### src/rtl/hazard_stall_controller.sv
// Hazard sequencer for the 5-stage core: load-use bubbles, branch flushes and
// front-end freeze while a multi-cycle MDU op occupies EX, with timeout abort.
module hazard_stall_controller #(
    parameter int MDU_TIMEOUT = 64,
    parameter int CNT_W       = 32
) (
    input  logic             clk,
    input  logic             rst_n,
    input  logic [4:0]       IFID_rs1,
    input  logic [4:0]       IFID_rs2,
    input  logic             IFID_use_rs1,
    input  logic             IFID_use_rs2,
    input  logic [4:0]       IDEX_rd,
    input  logic             IDEX_MemRead,
    input  logic             IDEX_is_mdu,
    input  logic             branch_taken,
    input  logic             mdu_done,
    output logic             PC_write,
    output logic             IFID_write,
    output logic             IDEX_write,
    output logic             IDEX_bubble,
    output logic             EXMEM_bubble,
    output logic             IFID_flush,
    output logic             IDEX_flush,
    output logic             mdu_start,
    output logic             mdu_abort,
    output logic             mdu_err,
    output logic [CNT_W-1:0] stall_cycles
);

    localparam int WAIT_W = (MDU_TIMEOUT > 2) ? $clog2(MDU_TIMEOUT) : 1;
    localparam logic [WAIT_W-1:0] WAIT_LAST = WAIT_W'(MDU_TIMEOUT - 1);

    typedef enum logic {RUN, MDU_WAIT} state_t;

    state_t            state, state_nxt;
    logic [WAIT_W-1:0] wait_cnt, wait_nxt;
    logic              start_nxt, abort_nxt, err_set;
    logic              load_use;

    function automatic logic [CNT_W-1:0] sat_inc(input logic [CNT_W-1:0] v);
        return (&v) ? v : v + CNT_W'(1);
    endfunction

    assign load_use = IDEX_MemRead && (IDEX_rd != 5'd0) &&
                      ((IFID_use_rs1 && (IDEX_rd == IFID_rs1)) ||
                       (IFID_use_rs2 && (IDEX_rd == IFID_rs2)));

    always_comb begin
        PC_write     = 1'b1;
        IFID_write   = 1'b1;
        IDEX_write   = 1'b1;
        IDEX_bubble  = 1'b0;
        EXMEM_bubble = 1'b0;
        IFID_flush   = 1'b0;
        IDEX_flush   = 1'b0;
        state_nxt    = state;
        wait_nxt     = wait_cnt;
        start_nxt    = 1'b0;
        abort_nxt    = 1'b0;
        err_set      = 1'b0;
        // Strobes are forced to their idle values for the whole reset interval.
        if (rst_n) begin
            case (state)
                RUN: begin
                    if (branch_taken) begin
                        IFID_flush = 1'b1;
                        IDEX_flush = 1'b1;
                    end else if (load_use) begin
                        PC_write    = 1'b0;
                        IFID_write  = 1'b0;
                        IDEX_bubble = 1'b1;
                    end else if (IDEX_is_mdu) begin
                        PC_write     = 1'b0;
                        IFID_write   = 1'b0;
                        IDEX_write   = 1'b0;
                        EXMEM_bubble = 1'b1;
                        start_nxt    = 1'b1;
                        wait_nxt     = '0;
                        state_nxt    = MDU_WAIT;
                    end
                end
                MDU_WAIT: begin
                    if (!mdu_done) begin
                        PC_write     = 1'b0;
                        IFID_write   = 1'b0;
                        IDEX_write   = 1'b0;
                        EXMEM_bubble = 1'b1;
                        if (wait_cnt == WAIT_LAST) begin
                            abort_nxt = 1'b1;
                            err_set   = 1'b1;
                            state_nxt = RUN;
                        end else begin
                            wait_nxt = wait_cnt + WAIT_W'(1);
                        end
                    end else begin
                        state_nxt = RUN;
                    end
                end
                default: state_nxt = RUN;
            endcase
        end
    end

    always_ff @(posedge clk or negedge rst_n) begin
        if (!rst_n) begin
            state        <= RUN;
            wait_cnt     <= '0;
            mdu_start    <= 1'b0;
            mdu_abort    <= 1'b0;
            mdu_err      <= 1'b0;
            stall_cycles <= '0;
        end else begin
            state     <= state_nxt;
            wait_cnt  <= wait_nxt;
            mdu_start <= start_nxt;
            mdu_abort <= abort_nxt;
            mdu_err   <= mdu_err | err_set;
            if (!PC_write) stall_cycles <= sat_inc(stall_cycles);
        end
    end

endmodule

### config.mk
export PLATFORM = ihp-sg13g2
export DESIGN_NAME = hazard_stall_controller
export DESIGN_NICKNAME = d
export VERILOG_FILES = /design/src/rtl/hazard_stall_controller.sv
export SDC_FILE = /design/constraint.sdc
export NUM_CORES = 1
export LEC_CHECK = 0
export CAP_MARGIN = 5
export CORE_UTILIZATION = 40
export CTS_CLUSTER_DIAMETER = 80
export DETAILED_ROUTE_END_ITERATION = 12
export DONT_BUFFER_PORTS = 1
export PLACE_DENSITY = 0.57
export SYNTH_ARGS = -nofsm -noshare
export SYNTH_HDL_FRONTEND = slang
export SYNTH_SLANG_ARGS = --single-unit
### constraint.sdc
create_clock -name clk -period 1.21 [get_ports clk]
set_input_delay 0 -clock clk [delete_from_list [all_inputs] [get_ports clk]]
set_output_delay 0 -clock clk [all_outputs]
set_load 0.01 [all_outputs]
---- Word-level counts from Yosys, hierarchy flattened ----
Index checks and enable logic that the tools add are counted.
storage, ports and cells
  register bits ........................... 42
  input bits .............................. 23
  output and inout port bits .............. 42
cells by class
  $add $sub $neg .......................... 2
  equality and inequality tests ........... 8
  muxes and demuxes ....................... 38
  bitwise operators ....................... 4
  reductions and logical operators ........ 9
operators with widths
  operator                                                         count
  32-bit by 1-bit adder with 32-bit output, second input constant  1
  32-bit AND reduction                                             1
  6-bit 2-to-1 mux                                                 5
  1-bit 2-to-1 mux                                                 28
  6-bit one-hot mux with 2 select lines                            1
  5-bit == test                                                    2
  2-bit inequality test, second input constant                     5
  1-bit one-hot mux with 2 select lines                            4
  6-bit by 1-bit adder with 6-bit output, second input constant    1
  6-bit == test, second input constant                             1
  6-bit AND reduction                                              1
  5-bit nonzero test                                               1
  1-bit logical AND                                                4
  1-bit inverter                                                   3
  2-bit AND reduction                                              1
  1-bit logical OR                                                 1
  1-bit bitwise OR                                                 1

---- Logic depth before layout (Yosys ltp) ----
Gate-level depths: netlist of run 1.
  depth after elaboration ................. 10
  depth in mapped cells ................... 8
  depth with buffers taken out ............ 6

---- Worst setup path after synthesis of run 1 ----
No wires, ideal clock.
  path kind ............................... register to register
  start ................................... reg stall_cycles[24]
  end ..................................... reg stall_cycles[6]
  library setup time ...................... 128 ps
  data arrival time ....................... 1,097 ps
  required time ........................... 1,082 ps
  setup slack ............................. -15 ps
  cell stages (with the launch flop) ...... 8
  path buffers ............................ 1
  clock period less this slack ............ 1,225 ps
  path through ............................ dfrbpq_1 > nand4_1 > nor4_1 > and4_1 > nor3_2 > buf_8 > nand4_1 > xnor2_1
between the ends
  cells in the longest elaborated chain, start to end .. 3
RTL lines
  item                                  RTL line  RTL
  start, declared                       28        output logic [CNT_W-1:0] stall_cycles
  start signal, assigned                119       if (!PC_write) stall_cycles <= sat_inc(stall_cycles);
  32-bit AND reduction                  42        return (&v) ? v : v + CNT_W'(1);
  1-bit inverter (no source line)       -
  2-bit AND reduction (no source line)  -
Every way passes these cells.
A chain may end at the register's enable or synchronous reset.

---- Worst setup path in the final report of run 1 ----
  start ................................... reg stall_cycles[10]
  end ..................................... reg stall_cycles[14]
between the ends
  cells in the longest elaborated chain, start to end .. 3
  elaborated cells between the ends (all ways) .. 4
  those cells by class .................... add/sub: 1; bitwise: 1; reduce/logical: 2
RTL lines
  item
  branches (longest 3 deep; another with 32-bit by 1-bit adder with 32-bit output)
Parallel ways; which one is timed is not known.

==> results.md, run 1 <==
* Run status: finished with violations
* Violations in the final reports: max-fanout violations, negative setup slack
* End-of-flow core utilization at 48.50%
* Design Area, Final at 4736 sq um
* Worst vdd rail ir drop at 4.925 mV
* Final period utilization at 105.6%
* Leakage component of the power at 0.3406 uW
* Maximum buffer depth of the clock tree at 2
* Worst R2R Path Depth at 8
* Number of nets in the synthesized netlist at 236
* Total Routing Usage GR at 5.856%
* Overall overflow remaining after global route at 0
* Slew Limit Fails at 0
* Cell area power density at 667.8 nW/um^2
* Share of final-layout standard cells stronger than drive strength 1 at 12.33%
* Type of the worst min-delay path: primary input to register
* Series of cell instances along the critical path: and4_2 > and4_1 > and4_1 > nor3_2 > buf_8 > buf_8 > nand3_1 > xnor2_1
* Number of storage elements in the synthesis netlist at 42
* Via count of the first global-routing pass at 1775
* Max Freq at 782.5 MHz
* Reg-to-reg slack, setup at -0.07 ns
* Worst setup path start: stall_cycles[10]$_DFFE_PN0P_
* Smallest setup slack after layout at -0.06799 ns
* Final setup skew at 0.005045 ns
* Source-to-sink clock delay at the later pin of the worst-skew pair at 0.23 ns
* Setup repair after global routing missed its margin: true
* Average via count per standard cell at 5.842
* Antenna violation net count after detailed routing at 0
* Max_cap viols at 0
* Initial antenna violation count at 0
* IO Pins at 65
* Via Count at 1706
* Number of placed instances, taps included at 264
* Number of unique standard cell types used by synthesis at 31
* Global-route wire length before repair at 11.39 mm
* Clock-pin slew of the registers on the worst-case setup and hold paths at 0.04 ns
* Avg WL per Cell at 24.86 um
* Post-Synthesis Mean Instance Area at 18.69 sq um
* Tap cell count at 0
* Final layout net count at 311
* Width of the die at 134.8 um
* Total wire length after detailed routing at 7.259 mm
* Worst Tran Pin Value at 0.2188 ns
* Worst-case hold slack at 0.01559 ns
* # DRC at 0
* Cell area after placement at 4297 sq um
* Slowest stage delay, CP at 0.21 ns
* Die footprint at 18160 sq um
* Std-Cell Rows at 26
* Height of the die at 134.8 um
* Clock root buffer: sg13g2_buf_4
* Num CTS Buffers at 9
* Initial Utilization at 40.77%
* Arrival time at the worst endpoint at 1.38 ns
* Reg2Reg Capture Point: stall_cycles[14]$_DFFE_PN0P_
* Level count of the clock H-tree at 3
* Maximum number of pins on one net before global-route repair at 47
* Final number of setup-violating endpoints at 27
* Filler cell count in the final layout at 563
* Area inside the core boundary at 9765 sq um
* Startpoint of the most critical register-to-register path: stall_cycles[10]$_DFFE_PN0P_
* Combined buffer and inverter count along the critical path at 2
* Tmin final at 1.278 ns
* Worst slew margin at 91.27%
* Critical path data required time at 1.31 ns
* Placer's final routability congestion estimate at 0.5927
* Crit path max-delay family: simple AND/OR/NAND/NOR gates
* Pins over their fanout limit at 1
* Startpoint type of the worst setup path: register
* Crit path depth at 8
* Crit Path Class: register to register
* Starting DRC count in detailed routing at 52
* Gate count after technology mapping at 213
* Sinks on Clock Net at 42
* Endpoint type of the worst setup path: register
* Post-route non-filler standard cell count at 292
* Layout overhead on the synthesized area at 18.96%
* Critical path peak fanout at 8
* Warnings from Yosys at 1
* Number of hold violations in the final report at 0
* Timing endpoint of the critical path: stall_cycles[14]$_DFFE_PN0P_
* Slowest cell on the critical path: sg13g2_and4_2
* Share of the yosys chip area belonging to registers at 51.69%
* Post-synthesis instance area at 3981 sq um
* Iteration count of the initial detailed-routing pass at 4
* Total power consumption of the routed design at 3162 uW
* TritonCTS clock tree: done
* Number of input and output port buffers inserted at 0
* Post-DP HPWL at 5.491 mm
* Number of antenna diodes at 0
flip-flops by register name, summed over array words and instances (netlist names):
| name | flops |
|---|---|
| mdu_abort | 1 |
| mdu_err | 1 |
| mdu_start | 1 |
| stall_cycles | 32 |
| state | 1 |
| wait_cnt | 6 |
routing by layer:
metal	global-route usage [%]	routed length, um	up-vias
Metal5	0	0	-
Metal2	13.73	3641	748
Metal4	0.1564	145	0
Metal3	9.950	3472	30
Metal1	-	-	928
cells in the mapped netlist:
master,number,share of area (%)
sg13g2_nand3_1,19,4.3
sg13g2_a22oi_1,2,0.55
sg13g2_nor4_1,1,0.27
sg13g2_or4_1,1,0.36
sg13g2_and2_1,13,3.0
sg13g2_nand3b_1,2,0.64
sg13g2_nor3_2,1,0.41
sg13g2_xor2_1,9,3.3
sg13g2_a21o_1,4,1.3
sg13g2_nor2_1,12,2.2
sg13g2_nand2_1,12,2.2
sg13g2_mux2_1,1,0.46
sg13g2_buf_8,5,3.0
sg13g2_xnor2_1,31,11
sg13g2_and3_1,2,0.64
sg13g2_or2_1,3,0.68
sg13g2_nor2b_1,3,0.68
sg13g2_inv_1,5,0.68
sg13g2_o21ai_1,9,2.1
sg13g2_nand4_1,15,4.1
sg13g2_and4_2,2,0.82
sg13g2_nor4_2,2,1.1
sg13g2_buf_1,2,0.36
sg13g2_nor3_1,3,0.68
sg13g2_a21oi_1,3,0.68
sg13g2_buf_2,1,0.23
sg13g2_and4_1,3,1.1
sg13g2_dfrbpq_1,42,52
sg13g2_a221oi_1,1,0.36
sg13g2_nand2b_1,3,0.68
sg13g2_or2_2,1,0.27
area by class of cell:
class	instances	area (sq um)	share of cell area [%]
clock buffer	9	130.6	2.759
multi-input combinational	158	1802	38.05
timing repair buffer	72	680.4	14.37
clock inverter	6	32.66	0.6897
sequential	42	2063	43.56
inverter	5	27.22	0.5747
cell families (layout without fill, tap and decap cells):
logic type | after synthesis | after routing | synth area share [%]
flip-flops | 42 | 42 | 51.69
multiplexers | 1 | 1 | 0.4558
AO/OA/AOI/OAI | 19 | 19 | 4.921
XOR/XNOR | 40 | 40 | 14.59
buffers and inverters | 13 | 92 | 4.239
AND/OR/NAND/NOR | 98 | 98 | 24.11
timing repair:
| action | in CTS | in global routing |
|---|---|---|
| hold buffers | 1 | 3 |
| gates resized for setup | 7 | 8 |
| setup buffers | 3 | 6 |
| hold endpoints to repair | 43 | 44 |
| setup endpoints to repair | 32 | 37 |
| pin swaps | 16 | 7 |
worst min path at each step:
stage	startpoint	to	slack, ns	depth (start not counted)
final	rst_n	mdu_abort$_DFF_PN0_	0.02	3
after global routing	branch_taken	mdu_start$_DFF_PN0_	0.01	4
after CTS	rst_n	wait_cnt[1]$_DFFE_PN0P_	-0.13	0
after detailed placement	branch_taken	IFID_flush	0.11	1
after global placement	branch_taken	IFID_flush	0.11	1
after floorplan	branch_taken	IDEX_flush	0.08	1
power by group:
part | switching, uW | internal (uW) | total (uW)
Sequential | 75.1 | 2080 | 2160
Clock | 317 | 288 | 605
Combinational | 208 | 193 | 401
per-stage QoR:
step | TNS [ns] | setup slack (ns)
after detailed placement | -2.402 | -0.1034
after global placement | -1.271 | -0.07090
after floorplan | 0 | 0.001126
final | -1.202 | -0.06799
after global routing | -4.013 | -0.1640
after CTS | -1.502 | -0.07959
worst reg2reg max path: cells and delay by family, from the launching register on:
kind | cells | stage delay (ns)
simple gates | 5 | 0.68
flops | 1 | 0.20
buf+inv | 2 | 0.18
xor+xnor | 1 | 0.09
placed cells by master (no fill, tap or decap), types with 4 or more instances in the layout:
master and count:
sg13g2_buf_1 61, sg13g2_dfrbpq_1 39, sg13g2_xnor2_1 31, sg13g2_nand3_1 19
sg13g2_nand4_1 15, sg13g2_and2_1 13, sg13g2_nor2_1 11, sg13g2_inv_1 11
sg13g2_xor2_1 9, sg13g2_o21ai_1 9, sg13g2_buf_4 9, sg13g2_nand2_1 8
sg13g2_a21o_1 4, sg13g2_nand2_2 4
Power figures use the tool's default switching activity.
==> run 2, diff against run 1 <==
SETUP_SLACK_MARGIN = 0.1   (was default)
==> run 2 against run 1 <==
  * The run still ends with max-fanout violations, negative setup slack unresolved
  * Maximum frequency fell by 2.4%
  * Wire length is 2.2% higher
  * Final cell count rose by 1.0%
  * Critical path depth is 1 lower
  * Sequential share of layout area grew 0.099 points
  * Setup slack worse by 0.031 ns
  * Sequential cell count unchanged
  * Critical endpoint is now stall_cycles[28]$_DFFE_PN0P_
  * Non-clock buffer count rose by 3
  * Critical path type unchanged
  * Hold slack better by 0.016 ns
==> results.md, run 2 (synthesis results as in run 1) <==
* Run status: finished with violations
* Commonest non-fill, non-tap cell in the layout: sg13g2_buf_1
* Startpoint type of the worst setup path: register
* Share of final-layout standard cells stronger than drive strength 1 at 18.98%
* Hold Path Stages at 3
* Post-DP HPWL at 5.678 mm
* Worst R2R Path Depth at 7
* Initial Utilization at 40.77%
* Highest metal layer used by the detailed router: Metal4
* Total Routing Usage GR at 5.776%
* Final layout net count at 314
* Via Count at 1684
* Slew Limit Fails at 0
* Arrival time at the worst endpoint at 1.42 ns
* Starting DRC count in detailed routing at 68
* Source-to-sink clock delay at the later pin of the worst-skew pair at 0.23 ns
* Total Neg Setup Slack at -1.006 ns
* TritonCTS clock tree: done
* Violations in the final reports: max-fanout violations, negative setup slack
* Routed length on Metal3 at 3.018 mm
* Width of the die at 134.8 um
* Cell area after placement at 4362 sq um
* Sinks on Clock Net at 42
* Num CTS Buffers at 9
* Final number of setup-violating endpoints at 25
* Type of the worst min-delay path: primary input to register
* Max_cap viols at 0
* Iteration count of the initial detailed-routing pass at 4
* Overall overflow remaining after global route at 0
* Endpoint type of the worst setup path: register
* Endpoint, Worst Hold: mdu_abort$_DFF_PN0_
* HP Start: rst_n
* Worst Tran Pin Value at 0.2443 ns
* Pins over their fanout limit at 1
* Maximum number of pins on one net before global-route repair at 47
* Setup repair after global routing missed its margin: true
* Registers with the highest flip-flop counts: stall_cycles: 32 flops, wait_cnt: 6 flops
* Average via count per standard cell at 5.708
* Number of hold violations in the final report at 0
* Leading cell types in the layout, fill and taps excluded: sg13g2_buf_1, sg13g2_xnor2_1, sg13g2_dfrbpq_1, sg13g2_nand3_1, sg13g2_nand4_1
* Tmin final at 1.309 ns
* Crit Path Class: register to register
* Largest register by flop count: stall_cycles
* Leakage component of the power at 0.3340 uW
* Via count of the first global-routing pass at 1744
* Avg WL per Cell at 25.15 um
* Number of antenna diodes at 0
* Worst slack, placed at -0.07360 ns
* Worst slew margin at 90.26%
* Smallest setup slack after layout at -0.09936 ns
* Die footprint at 18160 sq um
* Initial antenna violation count at 0
* Design Area, Final at 4766 sq um
* # DRC at 0
* Clock-pin slew of the registers on the worst-case setup and hold paths at 0.05 ns
* Routed length on Metal4 at 75 um
* Final period utilization at 108.2%
* DRT Metal2 WL at 4.326 mm
* Critical path data required time at 1.32 ns
* Std-Cell Rows at 26
* Reg2Reg Capture Point: stall_cycles[28]$_DFFE_PN0P_
* IO Pins at 65
* Total wire length after detailed routing at 7.420 mm
* Cell area power density at 669.0 nW/um^2
* Worst vdd rail ir drop at 5.810 mV
* Final setup skew at 0.003960 ns
* Maximum buffer depth of the clock tree at 2
* Number of input and output port buffers inserted at 0
* Placer's final routability congestion estimate at 0.4746
* Height of the die at 134.8 um
* Reg-to-reg slack, setup at -0.1 ns
* Layout overhead on the synthesized area at 19.74%
* Level count of the clock H-tree at 3
* Global-route wire length before repair at 11.47 mm
* Tap cell count at 0
* Antenna violation net count after detailed routing at 0
* Critical path peak fanout at 7
* Max Freq at 763.7 MHz
* Max FFs per register at 32
* Area inside the core boundary at 9765 sq um
* Startpoint of the most critical register-to-register path: state$_DFFE_PN0P_
* Clock root buffer: sg13g2_buf_4
-- run 2: cell count changes in the layout (fill, tap and decap cells not counted), moves of 2 or more --
cell,delta
sg13g2_buf_4,+2
sg13g2_dfrbpq_2,+10
sg13g2_dfrbpq_1,-10
sg13g2_nand2_2,+2
sg13g2_nand2_1,-2
sg13g2_buf_2,+3
-- run 2: layout make-up --
type,instances,area [sq um]
fill,582,4999
sequential,42,2081
multi-input combinational,158,1818
timing repair buffer,75,675.0
clock buffer,9,130.6
clock inverter,6,32.66
inverter,5,29.03
-- run 2: report_power, final --
group / total [uW] / internal (uW) / switching (uW)
registers: 2160 / 2090 / 67.6
clock network: 611 / 288 / 323
logic: 418 / 192 / 226
-- run 2: repair_timing --
action / in CTS / in global routing
pin swaps: 3 / 6
gates resized for setup: 11 / 10
endpoints found under the hold margin: 43 / 43
setup buffers: 6 / 5
hold buffers: 1 / 2
setup endpoints to repair: 39 / 42
-- run 2: worst max-delay path by stage --
stage,startpoint,end,slack (ns),depth (start not counted)
after floorplan,stall_cycles[2]$_DFFE_PN0P_,stall_cycles[20]$_DFFE_PN0P_,0.05,7
after global placement,state$_DFFE_PN0P_,stall_cycles[25]$_DFFE_PN0P_,-0.06,7
after detailed placement,state$_DFFE_PN0P_,stall_cycles[12]$_DFFE_PN0P_,-0.07,7
after CTS,stall_cycles[15]$_DFFE_PN0P_,stall_cycles[12]$_DFFE_PN0P_,-0.07,7
after global routing,state$_DFFE_PN0P_,stall_cycles[27]$_DFFE_PN0P_,-0.19,7
final,state$_DFFE_PN0P_,stall_cycles[28]$_DFFE_PN0P_,-0.1,7
-- run 2: layer usage --
layer | vias up | GRT usage [%]
Metal1 | 934 | -
Metal2 | 741 | 15.48
Metal3 | 9 | 8.461
Metal4 | 0 | 0
Metal5 | - | 0
-- run 2: worst max-delay path, cell delays in order, from the launching register on --
cell,delay [ns]
sg13g2_dfrbpq_2,0.21
sg13g2_nor2b_2,0.12
sg13g2_o21ai_1,0.09
sg13g2_a21o_1,0.14
sg13g2_nor3_2,0.21
sg13g2_buf_4,0.19
sg13g2_nand4_1,0.12
sg13g2_xnor2_1,0.11
-- run 2: stage by stage --
stage | total power, uW | utilization [%] | hold WS, ns | std cells
after floorplan | 2478 | - | 0.07626 | 213
after global routing | 3332 | 48.81 | 0.03975 | 295
after global placement | 2535 | 44.67 | 0.1071 | 266
after detailed placement | 2545 | 44.67 | 0.1084 | 266
after CTS | 3167 | 47.40 | -0.1291 | 288
final | 3189 | 48.81 | 0.03176 | 295
==> run 3, diff against run 2 <==
CTS_CLUSTER_SIZE = 8   (was default)
SKIP_LAST_GASP = 1   (was default)
==> run 3 against run 2 <==
  * The flow still finishes with violations (max-fanout violations, negative setup slack)
  * Critical path depth did not move
  * Clock skew about the same
  * Combinational power about the same
  * Maximum frequency unchanged
  * Utilization did not move
  * Power stayed put
  * Global-route usage unchanged
  * Largest power group unchanged
==> results.md, run 3 (synthesis results as in run 1) <==
* Run status: finished with violations
* Violations in the final reports: max-fanout violations, negative setup slack
* Setup repair after global routing missed its margin: true
* Number of antenna diodes at 0
* Final layout net count at 314
* Final period utilization at 108.2%
* Slowest cell on the critical path: sg13g2_dfrbpq_2
* Total power consumption of the routed design at 3189 uW
* Max FFs per register at 32
* Reg2Reg Capture Point: stall_cycles[28]$_DFFE_PN0P_
* IO Pins at 65
* Critical path peak fanout at 7
* Iteration count of the initial detailed-routing pass at 4
* Die footprint at 18160 sq um
* Antenna violation net count after detailed routing at 0
* Std-Cell Rows at 26
* TritonCTS clock tree: done
* Tmin final at 1.309 ns
* Worst slew margin at 90.26%
* Worst R2R Path Depth at 7
* Registers with the highest flip-flop counts: stall_cycles: 32 flops, wait_cnt: 6 flops
* Critical path data required time at 1.32 ns
* Global-route wire length before repair at 11.47 mm
* Final number of setup-violating endpoints at 25
* Leakage component of the power at 0.3340 uW
* Post-DP HPWL at 5.678 mm
* Initial Utilization at 40.77%
* Number of hold violations in the final report at 0
* Initial antenna violation count at 0
* Startpoint type of the worst setup path: register
* Height of the die at 134.8 um
* Number of input and output port buffers inserted at 0
* Tap cell count at 0
* Smallest setup slack after layout at -0.09936 ns
* Maximum number of pins on one net before global-route repair at 47
* Total Routing Usage GR at 5.776%
* Slew Limit Fails at 0
* Reg-to-reg slack, setup at -0.1 ns
* Average via count per standard cell at 5.708
* Clock-pin slew of the registers on the worst-case setup and hold paths at 0.05 ns
* Total wire length after detailed routing at 7.418 mm
* Post-route non-filler standard cell count at 295
* Largest register by flop count: stall_cycles
* Number of placed instances, taps included at 266
* Endpoint type of the worst setup path: register
* Worst Tran Pin Value at 0.2443 ns
* Max Freq at 763.7 MHz
* Timing endpoint of the critical path: stall_cycles[28]$_DFFE_PN0P_
* Max_cap viols at 0
* Avg WL per Cell at 25.15 um
* Leading cell types in the layout, fill and taps excluded: sg13g2_buf_1, sg13g2_xnor2_1, sg13g2_dfrbpq_1, sg13g2_nand3_1, sg13g2_nand4_1
* Share of final-layout standard cells stronger than drive strength 1 at 18.98%
* Worst vdd rail ir drop at 5.810 mV
* Via Count at 1684
* Slowest stage delay, CP at 0.21 ns
* Pins over their fanout limit at 1
* Worst setup path start: state$_DFFE_PN0P_
* Via count of the first global-routing pass at 1744
* Sinks on Clock Net at 42
* Level count of the clock H-tree at 3
* Placer's final routability congestion estimate at 0.4746
* Width of the die at 134.8 um
* Crit Path Class: register to register
* # DRC at 0
* Source-to-sink clock delay at the later pin of the worst-skew pair at 0.23 ns
* Area inside the core boundary at 9765 sq um
* Cell area power density at 669.0 nW/um^2
* Series of cell instances along the critical path: nor2b_2 > o21ai_1 > a21o_1 > nor3_2 > buf_4 > nand4_1 > xnor2_1
* Starting DRC count in detailed routing at 59
* Layout overhead on the synthesized area at 19.74%
* Maximum buffer depth of the clock tree at 2
* Type of the worst min-delay path: primary input to register
* Final setup skew at 0.003960 ns
* Commonest non-fill, non-tap cell in the layout: sg13g2_buf_1
* Startpoint of the most critical register-to-register path: state$_DFFE_PN0P_
* Clock root buffer: sg13g2_buf_4
* Num CTS Buffers at 9
* Arrival time at the worst endpoint at 1.42 ns
* Overall overflow remaining after global route at 0
* HP Start: rst_n
-- run 3: final cells by class --
type                            instances  area (sq um)
Clock buffer                            9         130.6
Clock inverter                          6         32.66
Fill cell                             582          4999
Inverter                                5         29.03
Multi-Input combinational cell        158          1818
Sequential cell                        42          2081
Timing Repair Buffer                   75         675.0
-- run 3: what timing repair did --
item                       CTS  global route
setup endpoints to repair   39            42
pin swaps                    3             5
setup buffers                6             5
gates cloned                 0             0
resized for setup           11            10
hold buffers                 1             2
hold endpoints to repair    43            43
-- run 3: worst min path at each step --
stage                             endpoint  slack [ns]  cells after the start
3_5_place_dp   stall_cycles[3]$_DFFE_PN0P_        0.11                      0
4_1_cts        stall_cycles[3]$_DFFE_PN0P_       -0.13                      0
6_report               mdu_abort$_DFF_PN0_        0.03                      3
5_1_grt                mdu_abort$_DFF_PN0_        0.04                      3
3_3_place_gp                    IFID_flush        0.11                      1
2_1_floorplan                   IDEX_flush        0.08                      1
-- run 3: routing by layer --
| metal | vias up | routed length (um) | GRT usage [%] |
|---|---|---|---|
| Metal1 | 934 | - | - |
| Metal2 | 741 | 4324 | 15.48 |
| Metal3 | 9 | 3018 | 8.461 |
| Metal4 | 0 | 75 | 0 |
| Metal5 | - | 0 | 0 |
-- run 3: report_power, final --
part / total, uW / internal, uW / switching [uW]
Clock: 611 / 288 / 323
Combinational: 418 / 192 / 226
Sequential: 2160 / 2090 / 67.6
Total: 3190 / 2570 / 616
-- run 3: critical path, delay by kind of cell (launching register included) --
kind / cells / cell delay (ns)
buf+inv: 1 / 0.19
xor+xnor: 1 / 0.11
flops: 1 / 0.21
compound gates: 2 / 0.23
simple gates: 3 / 0.45
-- run 3: through the flow --
step / instance area [sq um] / hold WS (ns) / setup TNS (ns) / util (%) / setup slack [ns]
2_1_floorplan: 4041 / 0.07626 / 0 / - / 0.05148
3_3_place_gp: 4362 / 0.1071 / -0.4750 / 44.67 / -0.06155
3_5_place_dp: 4362 / 0.1084 / -0.8063 / 44.67 / -0.07360
4_1_cts: 4629 / -0.1291 / -0.9261 / 47.40 / -0.06579
5_1_grt: 4766 / 0.03975 / -4.773 / 48.81 / -0.1876
6_report: 4766 / 0.03176 / -1.013 / 48.81 / -0.09936
